**config.mk**
```make
export PLATFORM = asap7
export DESIGN_NAME = ram_io_port_adapter
export DESIGN_NICKNAME = d
export VERILOG_FILES = /design/src/rtl/ram_io_port_adapter.sv
export SDC_FILE = /design/constraint.sdc
export NUM_CORES = 1
export LEC_CHECK = 0
export BUFFER_PORTS_ARGS = -buffer_cell BUFx2_ASAP7_75t_R
export CAP_MARGIN = 30
export CORE_ASPECT_RATIO = 1.5
export CORE_MARGIN = 1
export CORE_UTILIZATION = 30
export CORNER = WC
export CTS_BUF_LIST = BUFx4_ASAP7_75t_R
export DETAILED_ROUTE_END_ITERATION = 12
export PLACE_DENSITY_LB_ADDON = 0.2
export RECOVER_POWER = 50
export SYNTH_ARGS = -nofsm -noshare
export SYNTH_HDL_FRONTEND = slang
export SYNTH_SLANG_ARGS = --single-unit
```
**constraint.sdc**
```tcl
# times in ps, capacitances in fF
create_clock -name UserCLK -period 695 [get_ports UserCLK]
set_clock_uncertainty 5 [all_clocks]
set_input_delay 208.5 -clock UserCLK [delete_from_list [all_inputs] [get_ports UserCLK]]
set_output_delay 208.5 -clock UserCLK [all_outputs]
set_load 10 [all_outputs]
```
**src/rtl/ram_io_port_adapter.sv**
```systemverilog
// In-order fabric-to-SRAM request adapter: 2-entry request FIFO, fixed-latency read return.
// Define RAM_IO_RDATA_REG_EN to add one output register stage on fab_rdata/fab_rvalid.
module ram_io_port_adapter #(
    parameter int ADDR_W = 10,
    parameter int DATA_W = 32,
    parameter int RD_LAT = 2
) (
    input  logic                  UserCLK,
    input  logic                  Reset,
    input  logic                  fab_req,
    input  logic                  fab_we,
    input  logic [ADDR_W-1:0]     fab_addr,
    input  logic [DATA_W-1:0]     fab_wdata,
    input  logic [DATA_W/8-1:0]   fab_be,
    output logic                  fab_ready,
    output logic                  fab_rvalid,
    output logic [DATA_W-1:0]     fab_rdata,
    output logic                  ram_en,
    output logic                  ram_we,
    output logic [DATA_W/8-1:0]   ram_be,
    output logic [ADDR_W-1:0]     ram_addr,
    output logic [DATA_W-1:0]     ram_wdata,
    input  logic [DATA_W-1:0]     ram_rdata
);
    localparam int BE_W = DATA_W / 8;

    typedef struct packed {
        logic              we;
        logic [ADDR_W-1:0] addr;
        logic [DATA_W-1:0] wdata;
        logic [BE_W-1:0]   be;
    } req_t;

    typedef enum logic [1:0] {IDLE, ISSUE, WAIT_RD} state_t;

    req_t              fifo_mem [2];
    logic              wr_ptr_reg;
    logic              rd_ptr_reg;
    logic [1:0]        count_reg;
    logic [1:0]        count_next;
    state_t            state_reg;
    logic [2:0]        lat_cnt_reg;
    logic              cap_valid_reg;
    logic [DATA_W-1:0] cap_data_reg;

    logic              push;
    logic              avail;
    logic              rd_done;
    logic              issue;
    req_t              incoming;
    req_t              head;

    assign fab_ready = (count_reg < 2'd2);

    // An empty FIFO forwards the incoming request so ram_en rises the cycle after acceptance.
    always_comb begin
        incoming   = {fab_we, fab_addr, fab_wdata, fab_be};
        push       = fab_req && fab_ready;
        head       = (count_reg != 2'd0) ? fifo_mem[rd_ptr_reg] : incoming;
        avail      = (count_reg != 2'd0) || push;
        rd_done    = (state_reg == WAIT_RD) && (lat_cnt_reg == 3'd1);
        issue      = avail && ((state_reg == IDLE) ||
                               ((state_reg == ISSUE) && ram_we) ||
                               rd_done);
        count_next = count_reg + {1'b0, push} - {1'b0, issue};
    end

    always_ff @(posedge UserCLK) begin
        if (Reset) begin
            wr_ptr_reg    <= 1'b0;
            rd_ptr_reg    <= 1'b0;
            count_reg     <= 2'd0;
            state_reg     <= IDLE;
            lat_cnt_reg   <= 3'd0;
            ram_en        <= 1'b0;
            ram_we        <= 1'b0;
            ram_be        <= '0;
            ram_addr      <= '0;
            ram_wdata     <= '0;
            cap_valid_reg <= 1'b0;
            cap_data_reg  <= '0;
        end else begin
            if (push) begin
                fifo_mem[wr_ptr_reg] <= incoming;
                wr_ptr_reg           <= ~wr_ptr_reg;
            end
            if (issue) begin
                rd_ptr_reg <= ~rd_ptr_reg;
            end
            count_reg <= count_next;

            if (issue) begin
                ram_en   <= 1'b1;
                ram_we   <= head.we;
                ram_be   <= head.we ? head.be : '0;
                ram_addr <= head.addr;
                if (head.we) begin
                    ram_wdata <= head.wdata;
                end
            end else begin
                ram_en <= 1'b0;
                ram_we <= 1'b0;
                ram_be <= '0;
            end

            cap_valid_reg <= rd_done;
            if (rd_done) begin
                cap_data_reg <= ram_rdata;
            end

            case (state_reg)
                IDLE: begin
                    if (issue) begin
                        state_reg <= ISSUE;
                    end
                end
                ISSUE: begin
                    // ram_we reflects the access being driven this cycle.
                    if (!ram_we) begin
                        state_reg   <= WAIT_RD;
                        lat_cnt_reg <= 3'(RD_LAT);
                    end else if (!issue) begin
                        state_reg <= IDLE;
                    end
                end
                WAIT_RD: begin
                    lat_cnt_reg <= lat_cnt_reg - 3'd1;
                    if (rd_done) begin
                        state_reg <= issue ? ISSUE : IDLE;
                    end
                end
                default: begin
                    state_reg <= IDLE;
                end
            endcase
        end
    end

`ifdef RAM_IO_RDATA_REG_EN
    logic              out_valid_reg;
    logic [DATA_W-1:0] out_data_reg;

    always_ff @(posedge UserCLK) begin
        if (Reset) begin
            out_valid_reg <= 1'b0;
            out_data_reg  <= '0;
        end else begin
            out_valid_reg <= cap_valid_reg;
            if (cap_valid_reg) begin
                out_data_reg <= cap_data_reg;
            end
        end
    end

    assign fab_rvalid = out_valid_reg;
    assign fab_rdata  = out_data_reg;
`else
    assign fab_rvalid = cap_valid_reg;
    assign fab_rdata  = cap_data_reg;
`endif

endmodule

```
# Word level (Yosys, flattened, before mapping)
# Memory sizes are Yosys's and may differ from the RTL's. A register that Yosys moved wholly into a read port is not among the register bits.
# Cells that the tools add are included.
# word_totals
out_inout_bits,82
latch_bits,0
ramBits,94
rom_bits,0
memories,1
in_bits,82
word_cells,58
ff_bits,90
# mem_list
name,words,word_bits,read_ports,rd_ports_with_merged_regs,write_ports,line,rtl
fifo_mem,2,47,1,1,1,36,req_t fifo_mem [2];
# op_classes
mul,0
n_eq_ne,7
n_div,0
shifts,0
order_cmp,1
n_mux,15
reduce_logical,15
add_sub_neg,3
n_bitwise,4
# ops
op,n
47-bit 2-to-1 mux,1
2-bit 2-to-1 mux,4
1-bit 2-to-1 mux,7
2-bit != test (second input constant),3
2-bit case mux with 3 select lines,1
3-bit case mux with 2 select lines,1
1-bit logical AND,4
1-bit NOT,4
2-bit AND reduction,2
2-bit nonzero test,2
3-bit by 1-bit equality test with 1-bit output (second input constant),1
1-bit logical OR,3
3-bit 2-to-1 mux,1
3-bit != test (second input constant),1
3-bit AND reduction,1
3-bit OR reduction,1
3-bit by 1-bit subtractor with 3-bit output (second input constant),1
2-bit by 1-bit adder with 2-bit output,1
2-bit by 1-bit equality test with 1-bit output (second input constant),1
2-bit equality test (second input constant),1
2-bit logical NOT,1
2-bit less-than comparator (second input constant),1
2-bit OR reduction,1
2-bit by 1-bit subtractor with 2-bit output,1

# Logic depth before layout (Yosys ltp)
# Gate-level depths: netlist of run 1.
# depth
depth_word,8
depth_mapped,8
ltp_nobuf,5

# Worst setup path before layout of run 1
# OpenSTA, ideal clock, no wires.
# synth_timing
path_kind,in2reg
startpoint,in Reset
endpoint,mem fifo_mem[0][10] in the netlist's numbering
setup_time_ps,28.9
t_arrival_ps,458.1
path_buffers,3
cell_stages,6
required_time_ps,661.1
setup_slack_ps,203.0
cell_sequence,BUFx4f > INVx1 > AND4x1 > BUFx3 > BUFx2 > AO21x1
# synth_via
elab_chain_cells,2
# synth_rtl
item,line,rtl
start: declaration,9,"input logic Reset,"
1-bit 2-to-1 mux,69,if (Reset) begin
1-bit 2-to-1 mux (not written as such),84,fifo_mem[wr_ptr_reg] <= incoming;
end: declaration,36,
# Every way passes these cells.

==> results of run 1 <==
-- kinds of logic (layout without fill, tap and decap cells) --
logic type,after synthesis,in the layout,share of synthesized area (%)
buffers and inverters,254,344,13.60
xor gates and xnor gates,4,4,0.5161
AOI/OAI and AO/OA,306,306,24.35
and+or+nand+nor,249,249,18.13
DFF,185,185,43.40
-- cells in the mapped netlist (all sizes together) --
cell	number	area share (%)
AND2	9	0.70
AND3	10	0.70
AND4	34	2.8
AO21	207	15
AO31	1	0.19
AOI21	2	0.19
AOI211	1	0.14
BUF	119	8.8
DFFHQN	185	43
INV	135	4.8
NAND2	55	4.0
NOR2	128	9.0
OA21	2	0.16
OA211	92	8.6
OA22	1	0.12
OR2	12	0.84
OR3	1	0.070
XNOR2	3	0.39
XOR2	1	0.13
-- worst max-delay path by stage --
stage | start | slack, ps | cells after the start | endpoint
floorplan | Reset | 203 | 6 | fifo_mem[0][10]
global placement | fab_req | 114 | 5 | ram_wdata[31]
detailed placement | fab_req | 111 | 5 | ram_wdata[9]
CTS | count_reg[1] | 125 | 1 | fab_ready
global route | Reset | 57 | 5 | ram_wdata[10]
finish | Reset | 75 | 5 | ram_wdata[10]
-- stage by stage --
step	hold WS (ps)	worst slack, ps	util [%]
after detailed placement	101.2	110.8	32.05
after global routing	94.81	57.26	33.11
after global placement	101.5	113.5	32.05
after CTS	102.1	125.4	33.17
after floorplan	97.48	203.0	-
final	101.6	74.80	33.11
-- worst max-delay path, cell delays in order --
cell,delay [ps]
BUFx3,48
INVx1,101
BUFx2,197
AND4x1,100
AO21x2,29
-- final cells by class --
class / instances / area [µm²]
Clock buffer: 17 / 1.735
Clock inverter: 15 / 2.872
Fill cell: 2024 / 275.5
Inverter: 135 / 5.905
Multi-Input combinational cell: 559 / 53.41
Sequential cell: 185 / 53.98
Tap cell: 184 / 5.365
Timing Repair Buffer: 177 / 13.08
-- routing by layer --
metal,up-vias,track usage (%)
M1,3385,-
M2,4510,14.75
M3,328,13.13
M4,73,2.283
M5,0,2.137
M6,0,0
M7,-,0
-- where the power goes --
group	total, mW	switching, mW	internal (mW)
clock	0.148	0.101	0.0471
sequential	0.360	0.0328	0.326
combinational	0.226	0.123	0.102
==> summary.txt, run 1 <==
Status
  • Outcome: finished with violations
  • Failing checks: slew limit

Worst setup path
  • Crit path required time: 783 ps
  • Crit path DAT: 709 ps
  • Critical Path Start Type: input pin
  • FF-to-FF End: ram_wdata[31]
  • Worst r2r src: count_reg[1]
  • Crit path max fanout: 69
  • Worst r2r path cells: 5
  • Flop-to-flop setup slack: 141 ps
  • Worst setup path class: in2reg
  • Worst Setup End Kind: register

Power and ir drop
  • Lkg Pwr: approximately 1600 nW
  • Power Dens Cells: 5380 nW/µm²
  • Worst IR drop on VDD: 1.877 mV
  • Total Power: 0.7336 mW

STA
  • Fin Setup TNS: 0 ps
  • Final Hold Vio Count: 0
  • Max_slew headroom: -11.99%
  • Finish-stage setup viols: 0
  • Worst Tran Pin Value: 358.4 ps
  • RSZ-0062 raised after global routing: no
  • Fin crit period: between 600 and 700 ps
  • Fin crit share: 89.24%
  • Max-slew violation count: 166
  • FMAX: 1.612 GHz

Floorplan
  • Core Area: approximately 410 µm²
  • # IOs: 164
  • Die W: 18.62 µm
  • Die area: approximately 500 µm²
  • Initial Util: a little under a third
  • FP Rows: between 90 and 100
  • Chip height: approximately 27 µm

Yosys
  • Post-Syn Nets: 1080
  • Count of state elements after synthesis: roughly 190
  • Cell area after synthesis: 124.3 µm²
  • Mean Syn Cell Area: 0.1245 µm²
  • Count of unique library cells instantiated by Yosys: 26
  • Register area share after synthesis: 43.40%
  • Mapped Cells: 998
  • Yosys warnings: 1

Final layout
  • # diodes: 0
  • Most frequent cells in the layout: DFFHQNx1 (184), AO21x1 (176), BUFx2 (171)
  • Non-Filler Instances: ~1300
  • Largest register FFs: 94
  • Biggest register: fifo_mem
  • Share of layout cells above drive strength 1: 33.46%
  • Post-route design area: around 140 µm²
  • Most common cell after layout, fill and taps aside: DFFHQNx1
  • Fin nets: between 1000 and 1500
  • Area Growth Syn to Fin: 9.690%

Hold path
  • Worst hold path depth: 2
  • Hold_sp: fifo_mem[1][12]
  • Hold Path Class: reg2reg
  • Hold EP: fifo_mem[1][12]

CTS
  • CTS max path bufs: 2
  • CTS tree: built
  • Worst skew pair latency: 120 ps
  • Post-CTS resize count: 0
  • Setup Buffers After CTS: 0
  • Hold Buf Count CTS: 0
  • H-tree depth: 4
  • Worst-path clk slew: between 40 and 50 ps
  • Clk sinks: 185
  • Root Buffer: BUFx4
  • CTS buffer count: 17

Global route
  • First-pass GRT wire length: approximately 4200 µm
  • Pin count of the biggest net entering global routing: approximately 90
  • Total GRT Usage: 6.602%
  • Vias in the first global route: ~8000
  • GR Overflow Total: 0

Route
  • DR WL M4: 201 µm
  • # DRC: 0
  • Vias per cell: approximately 6.5
  • Routed wl M3: between 1000 and 1500 µm
  • Final ANT Viol Nets: 0
  • Via count: 8296
  • Max Used Layer: M5
  • WL M2: 1144 µm
  • Final WL: 2708 µm
  • Routed WL per cell: 2.129 µm
  • Drt pass-1 iters: 4
  • Initial drt markers: 177

Job
  • Max Cap Violations: 0

Placed design
  • HPWL after detailed placement: 1747 µm
  • Placed inst area: 132.0 µm²
  • # port buffers: 163
  • RD Place Congestion: 0.5143
  • Inst Count DP: 1240
(Power assumes the default switching activity.)
==> inputs of run 2 (changes only) <==
--- a/config.mk
+++ b/config.mk
@@ -13,6 +13,7 @@
 export CORNER = WC
 export CTS_BUF_LIST = BUFx4_ASAP7_75t_R
 export DETAILED_ROUTE_END_ITERATION = 12
+export MAX_ROUTING_LAYER = M5
 export PLACE_DENSITY_LB_ADDON = 0.2
 export RECOVER_POWER = 50
 export SYNTH_ARGS = -nofsm -noshare
==> summary.txt, run 2 (synthesis gave the netlist of run 1 again) <==
Hold path
  • Worst hold path depth: 2 (unchanged)
  • Hold Path Class: reg2reg

Global route
  • Pin count of the biggest net entering global routing: 91 (unchanged)
  • GR Overflow Total: 0 (unchanged)
  • Vias in the first global route: 7796 (-0.40%)
  • Total GRT Usage: 8.545% (+1.9 points)
  • First-pass GRT wire length: 4153 µm (-0.65%)

Route
  • # DRC: 0 (unchanged)
  • Vias per cell: 6.452 (-1.1%)
  • WL M2: 1188 µm (+3.8%)
  • Drt pass-1 iters: 5 (+1)
  • Routed wl M3: 1274 µm (-0.47%)
  • Final ANT Viol Nets: 0 (unchanged)
  • Final WL: 2707 µm (about the same)
  • Initial drt markers: 239 (+35%)
  • Via count: 8201 (-1.1%)
  • Routed WL per cell: 2.130 µm (about the same)
  • DR WL M4: 161 µm (-20%)

CTS
  • CTS max path bufs: 2 (unchanged)
  • Worst-path clk slew: 43 ps (-4 ps)
  • CTS tree: built
  • Post-CTS resize count: 0 (unchanged)
  • Clk sinks: 185 (unchanged)
  • Worst skew pair latency: 118 ps (-2 ps)
  • Root Buffer: BUFx4
  • H-tree depth: 4 (unchanged)
  • CTS buffer count: 17 (unchanged)
  • Hold Buf Count CTS: 0 (unchanged)
  • Setup Buffers After CTS: 0 (unchanged)

Power and ir drop
  • Internal power: 0.4737 mW (-0.40%)
  • Flop pwr share: 49.8% (+0.8 points)
  • Power Dens Cells: 5351 nW/µm² (-0.55%)
  • Switching power: 0.2474 mW (-3.5%)
  • Clk network pwr share: 18.7% (-1.4 points)
  • Switching portion of total power: 34.23% (-0.71 points)
  • Lkg Pwr: 1631 nW (-0.68%)
  • Worst IR drop on VDD: 1.569 mV (-16%)
  • Combinational Power Share: 31.6% (+0.8 points)

Floorplan
  • Chip height: 26.93 µm (unchanged)
  • Initial Util: 30.18% (unchanged)
  • Core Area: 411.8 µm² (unchanged)
  • FP Rows: 92 (unchanged)
  • Die area: 501.4 µm² (unchanged)
  • Die W: 18.62 µm (unchanged)
  • # IOs: 164 (unchanged)

STA
  • Max_slew headroom: -34.54% (-23 points)
  • Fin crit period: 612.0 ps (-8.158 ps)
  • RSZ-0062 raised after global routing: no
  • Hold Slack: 101.7 ps (+0.05600 ps)
  • Finish-stage setup viols: 0 (unchanged)
  • Max-slew violation count: 275 (+66%)
  • Final Hold Vio Count: 0 (unchanged)
  • FMAX: 1.634 GHz (+1.3%)
  • Fin crit share: 88.06% (-1.2 points)
  • Worst Tran Pin Value: 430.5 ps (+72.15 ps)
  • Fin Setup TNS: 0 ps (unchanged)

Job
  • Max Cap Violations: 0 (unchanged)

Worst setup path
  • Crit path DAT: 718 ps (+10 ps)
  • Worst Setup End Kind: register
  • Crit path max fanout: 58 (-16%)
  • Critical Path Start Type: input pin
  • Worst setup path class: in2reg
  • Crit path required time: 801 ps (+18 ps)
  • Worst r2r path cells: 5 (unchanged)

Placed design
  • RD Place Congestion: 0.5422 (+5.4%)
  • # port buffers: 163 (unchanged)
  • HPWL after detailed placement: 1729 µm (-1.0%)

Final layout
  • Share of layout cells above drive strength 1: 33.49% (about the same)
  • Biggest register: fifo_mem
  • Area Growth Syn to Fin: 8.658%
  • Most frequent cells in the layout: DFFHQNx1 (184), AO21x1 (176), BUFx2 (173)
  • # diodes: 0 (unchanged)
  • Most common cell after layout, fill and taps aside: DFFHQNx1
  • Largest register FFs: 94 (unchanged)
  • Fin nets: 1157 (unchanged)

Status
  • Outcome: finished with violations
  • Failing checks: slew limit
-- run 2: final cells by class --
cell class,count,area [µm²]
Clock buffer,17,1.735
Clock inverter,14,1.662
Fill cell,2009,276.7
Inverter,135,5.949
Multi-Input combinational cell,559,53.41
Sequential cell,185,53.98
Tap cell,184,5.365
Timing Repair Buffer,177,12.96
-- run 2: path summary, 6_finish.rpt --
check,startpoint,to,slack [ps]
max,Reset,fifo_mem[1][18],83
min,fifo_mem[1][15],fifo_mem[1][15],102
max reg2reg,register,ram_wdata[2],121
min reg2reg,fifo_mem[1][15],fifo_mem[1][15],102
-- run 2: stage by stage --
stage	util [%]	std cells	power (mW)	worst slack (ps)	instance area, µm²
after floorplan	-	998	0.5791	203.0	124.3
final	32.80	1271	0.7227	82.96	135.1
after CTS	32.88	1271	0.7285	127.7	135.4
after global routing	32.80	1271	0.7521	65.63	135.1
after detailed placement	32.06	1240	0.5983	107.5	132.0
after global placement	32.06	1240	0.5981	111.3	132.0
-- run 2: per-layer routing --
metal  vias up  track usage [%]  part of all wire (%)
M5           0            2.105                   3.0
M3         331            13.00                    47
M1        3384                -                     -
M6           0                -                     0
M4          66            1.922                   5.9
M7           -                -                     0
M2        4420            15.05                    44
-- run 2: critical path: stages --
cell and delay [ps]:
BUFx2 66, INVx4 59, AND4x1 59, BUFx2 196
NOR2x1 60, AO21x1 44
-- run 2: power groups by stage --
stage / clock [mW] / sequential (mW) / combinational (mW)
finish: 0.135 / 0.360 / 0.228
global route: 0.147 / 0.363 / 0.242
CTS: 0.140 / 0.360 / 0.228
detailed placement: 0 / 0.371 / 0.227
global placement: 0 / 0.371 / 0.227
floorplan: 0 / 0.368 / 0.211
==> inputs of run 3 (changes only) <==
==> constraint.sdc (replaced) <==
# times in ps, capacitances in fF
create_clock -name UserCLK -period 550 [get_ports UserCLK]
set_clock_uncertainty 5 [all_clocks]
set_input_delay 165 -clock UserCLK [delete_from_list [all_inputs] [get_ports UserCLK]]
set_output_delay 165 -clock UserCLK [all_outputs]
set_load 10 [all_outputs]
==> summary.txt, run 3 (synthesis gave the netlist of run 1 again) <==
Worst setup path
  • CP cell instances: NAND2x1 -> BUFx2 -> OA211x2 -> AO21x1 -> AND4x1 -> AO21x2
  • Crit path max fanout: 21 (-64%)
  • Worst r2r src: count_reg[0]
  • FF-to-FF End: ram_wdata[31]
  • Worst r2r path cells: 6 (+1)
  • Worst setup path class: reg2reg
  • Critical path's largest stage delay: 106 ps (-90 ps)
  • Slowest CP cell: DFFHQNx1
  • Crit path DAT: 600 ps (-119 ps)
  • Critical Path Start Type: register
  • Worst Setup End Kind: register
  • Flop-to-flop setup slack: 44 ps (-77 ps)
  • Crit path required time: 643 ps (-158 ps)

Hold path
  • Hold EP: fifo_mem[0][4]
  • Hold_sp: fab_wdata[0]
  • Hold Path Class: in2reg
  • Worst hold path depth: 2 (unchanged)

Placed design
  • Placed inst area: 132.8 µm² (+0.59%)
  • HPWL after detailed placement: 1795 µm (+3.8%)
  • # port buffers: 163 (unchanged)
  • RD Place Congestion: 0.5744 (+5.9%)

Floorplan
  • Chip height: 26.93 µm (unchanged)
  • Initial Util: 30.18% (unchanged)
  • Core Area: 411.8 µm² (unchanged)
  • Die area: 501.4 µm² (unchanged)
  • # IOs: 164 (unchanged)
  • FP Rows: 92 (unchanged)
  • Die W: 18.62 µm (unchanged)

Job
  • Max Cap Violations: 0 (unchanged)

Global route
  • M2 usage: 15.48% (+0.42 points)
  • M3 Usage GRT: 13.03% (+0.035 points)
  • GR Overflow Total: 0 (unchanged)
  • Busiest layer in global routing: M2
  • Vias in the first global route: 7790 (-0.077%)
  • Global Route M4 Usage: 1.906% (-0.016 points)
  • Total GRT Usage: 8.679% (+0.13 points)
  • Pin count of the biggest net entering global routing: 49 (-46%)
  • First-pass GRT wire length: 4206 µm (+1.3%)

CTS
  • CTS max path bufs: 2 (unchanged)
  • Worst skew pair latency: 118 ps (about the same)
  • Hold Buf Count CTS: 0 (unchanged)
  • CTS tree: built
  • Post-CTS resize count: 0 (unchanged)
  • Worst-path clk slew: 49 ps (+6 ps)
  • Clk sinks: 185 (unchanged)
  • CTS buffer count: 17 (unchanged)
  • H-tree depth: 4 (unchanged)
  • Setup Buffers After CTS: 0 (unchanged)
  • Root Buffer: BUFx4

Final layout
  • Biggest register: fifo_mem
  • Area Growth Syn to Fin: 9.161%
  • Largest register FFs: 94 (unchanged)
  • Most frequent cells in the layout: DFFHQNx1 (184), BUFx2 (177), AO21x1 (176)
  • Post-route design area: 135.7 µm² (+0.46%)
  • Most common cell after layout, fill and taps aside: DFFHQNx1
  • Fin nets: 1165 (+0.69%)
  • Share of layout cells above drive strength 1: 34.03% (+0.55 points)
  • # diodes: 0 (unchanged)

STA
  • Fin crit share: 92.09%
  • Worst Tran Pin Value: 355.0 ps (-75.54 ps)
  • RSZ-0062 raised after global routing: no
  • FMAX: around 2 GHz
  • Fin Setup TNS: 0 ps (unchanged)
  • Max_slew headroom: -10.93% (+24 points)
  • Max-slew violation count: 145 (-47%)
  • Finish-stage setup viols: 0 (unchanged)
  • Fin crit period: ~510 ps
  • Final Hold Vio Count: 0 (unchanged)

Power and ir drop
  • Lkg Pwr: 1647 nW (+1.0%)
  • Worst IR drop on VDD: 2.143 mV (+37%)
  • Power Dens Cells: 6731 nW/µm² (+26%)

Route
  • Via count: 8342 (+1.7%)
  • Routed WL per cell: 2.149 µm (+0.91%)
  • Initial drt markers: 162 (-32%)
  • # DRC: 0 (unchanged)
  • Final WL: 2751 µm (+1.6%)
  • Drt pass-1 iters: 4 (-1)
  • Vias per cell: 6.517 (+1.0%)
  • Final ANT Viol Nets: 0 (unchanged)

Status
  • Outcome: finished with violations
  • Failing checks: slew limit
## run 3: cell count changes in the layout (fill, tap and decap cells not counted), sizes merged
cell     delta
BUF         +8
INV         +2
CKINVDC     -1
## run 3: area by class of cell
type / instances / area [µm²]
fill: 2052 / 276.1
tap: 184 / 5.365
timing repair buffer: 185 / 13.81
clock inverter: 15 / 1.473
inverter: 135 / 5.949
sequential: 185 / 53.98
multi-input combinational: 559 / 53.38
clock buffer: 17 / 1.735
## run 3: power by group
group / switching, mW / internal, mW / total (mW)
combinational: 0.157 / 0.131 / 0.288
sequential: 0.0412 / 0.413 / 0.454
clock: 0.116 / 0.0543 / 0.171
total: 0.314 / 0.597 / 0.913
## run 3: stage by stage
stage               setup slack, ps  hold WS (ps)  power, mW  utilization [%]  cells
global route                  17.94         54.11     0.9507            32.95   1280
floorplan                     67.44         97.48     0.7314                -    998
detailed placement            52.57         101.2     0.7583            32.24   1248
global placement              53.79         101.4     0.7583            32.24   1248
CTS                           22.78         62.75     0.9241            33.02   1280
finish                        43.53         70.68     0.9133            32.95   1280
## run 3: worst max-delay path by stage
stage,from,to,slack (ps),cells after the start
3_3_place_gp,fab_req,ram_wdata[14],54,6
6_report,count_reg[0],ram_wdata[31],44,6
5_1_grt,count_reg[0],ram_wdata[31],18,6
4_1_cts,count_reg[1],fab_ready,23,2
2_1_floorplan,count_reg[1],ram_wdata[25],67,8
3_5_place_dp,fab_req,ram_wdata[14],53,6
## run 3: layer usage
metal  vias to the layer above  wire length (µm)
M1                        3401                 -
M2                        4519              1200
M3                         351              1284
M4                          71               177
M5                           0                88
M6                           0                 0
M7                           -                 0
## run 3: worst max-delay path: cells and delay by family, from the launching register on
family | cells | cell delay (ps)
compound gates | 3 | 117
simple gates | 2 | 150
flops | 1 | 106
buf+inv | 1 | 104
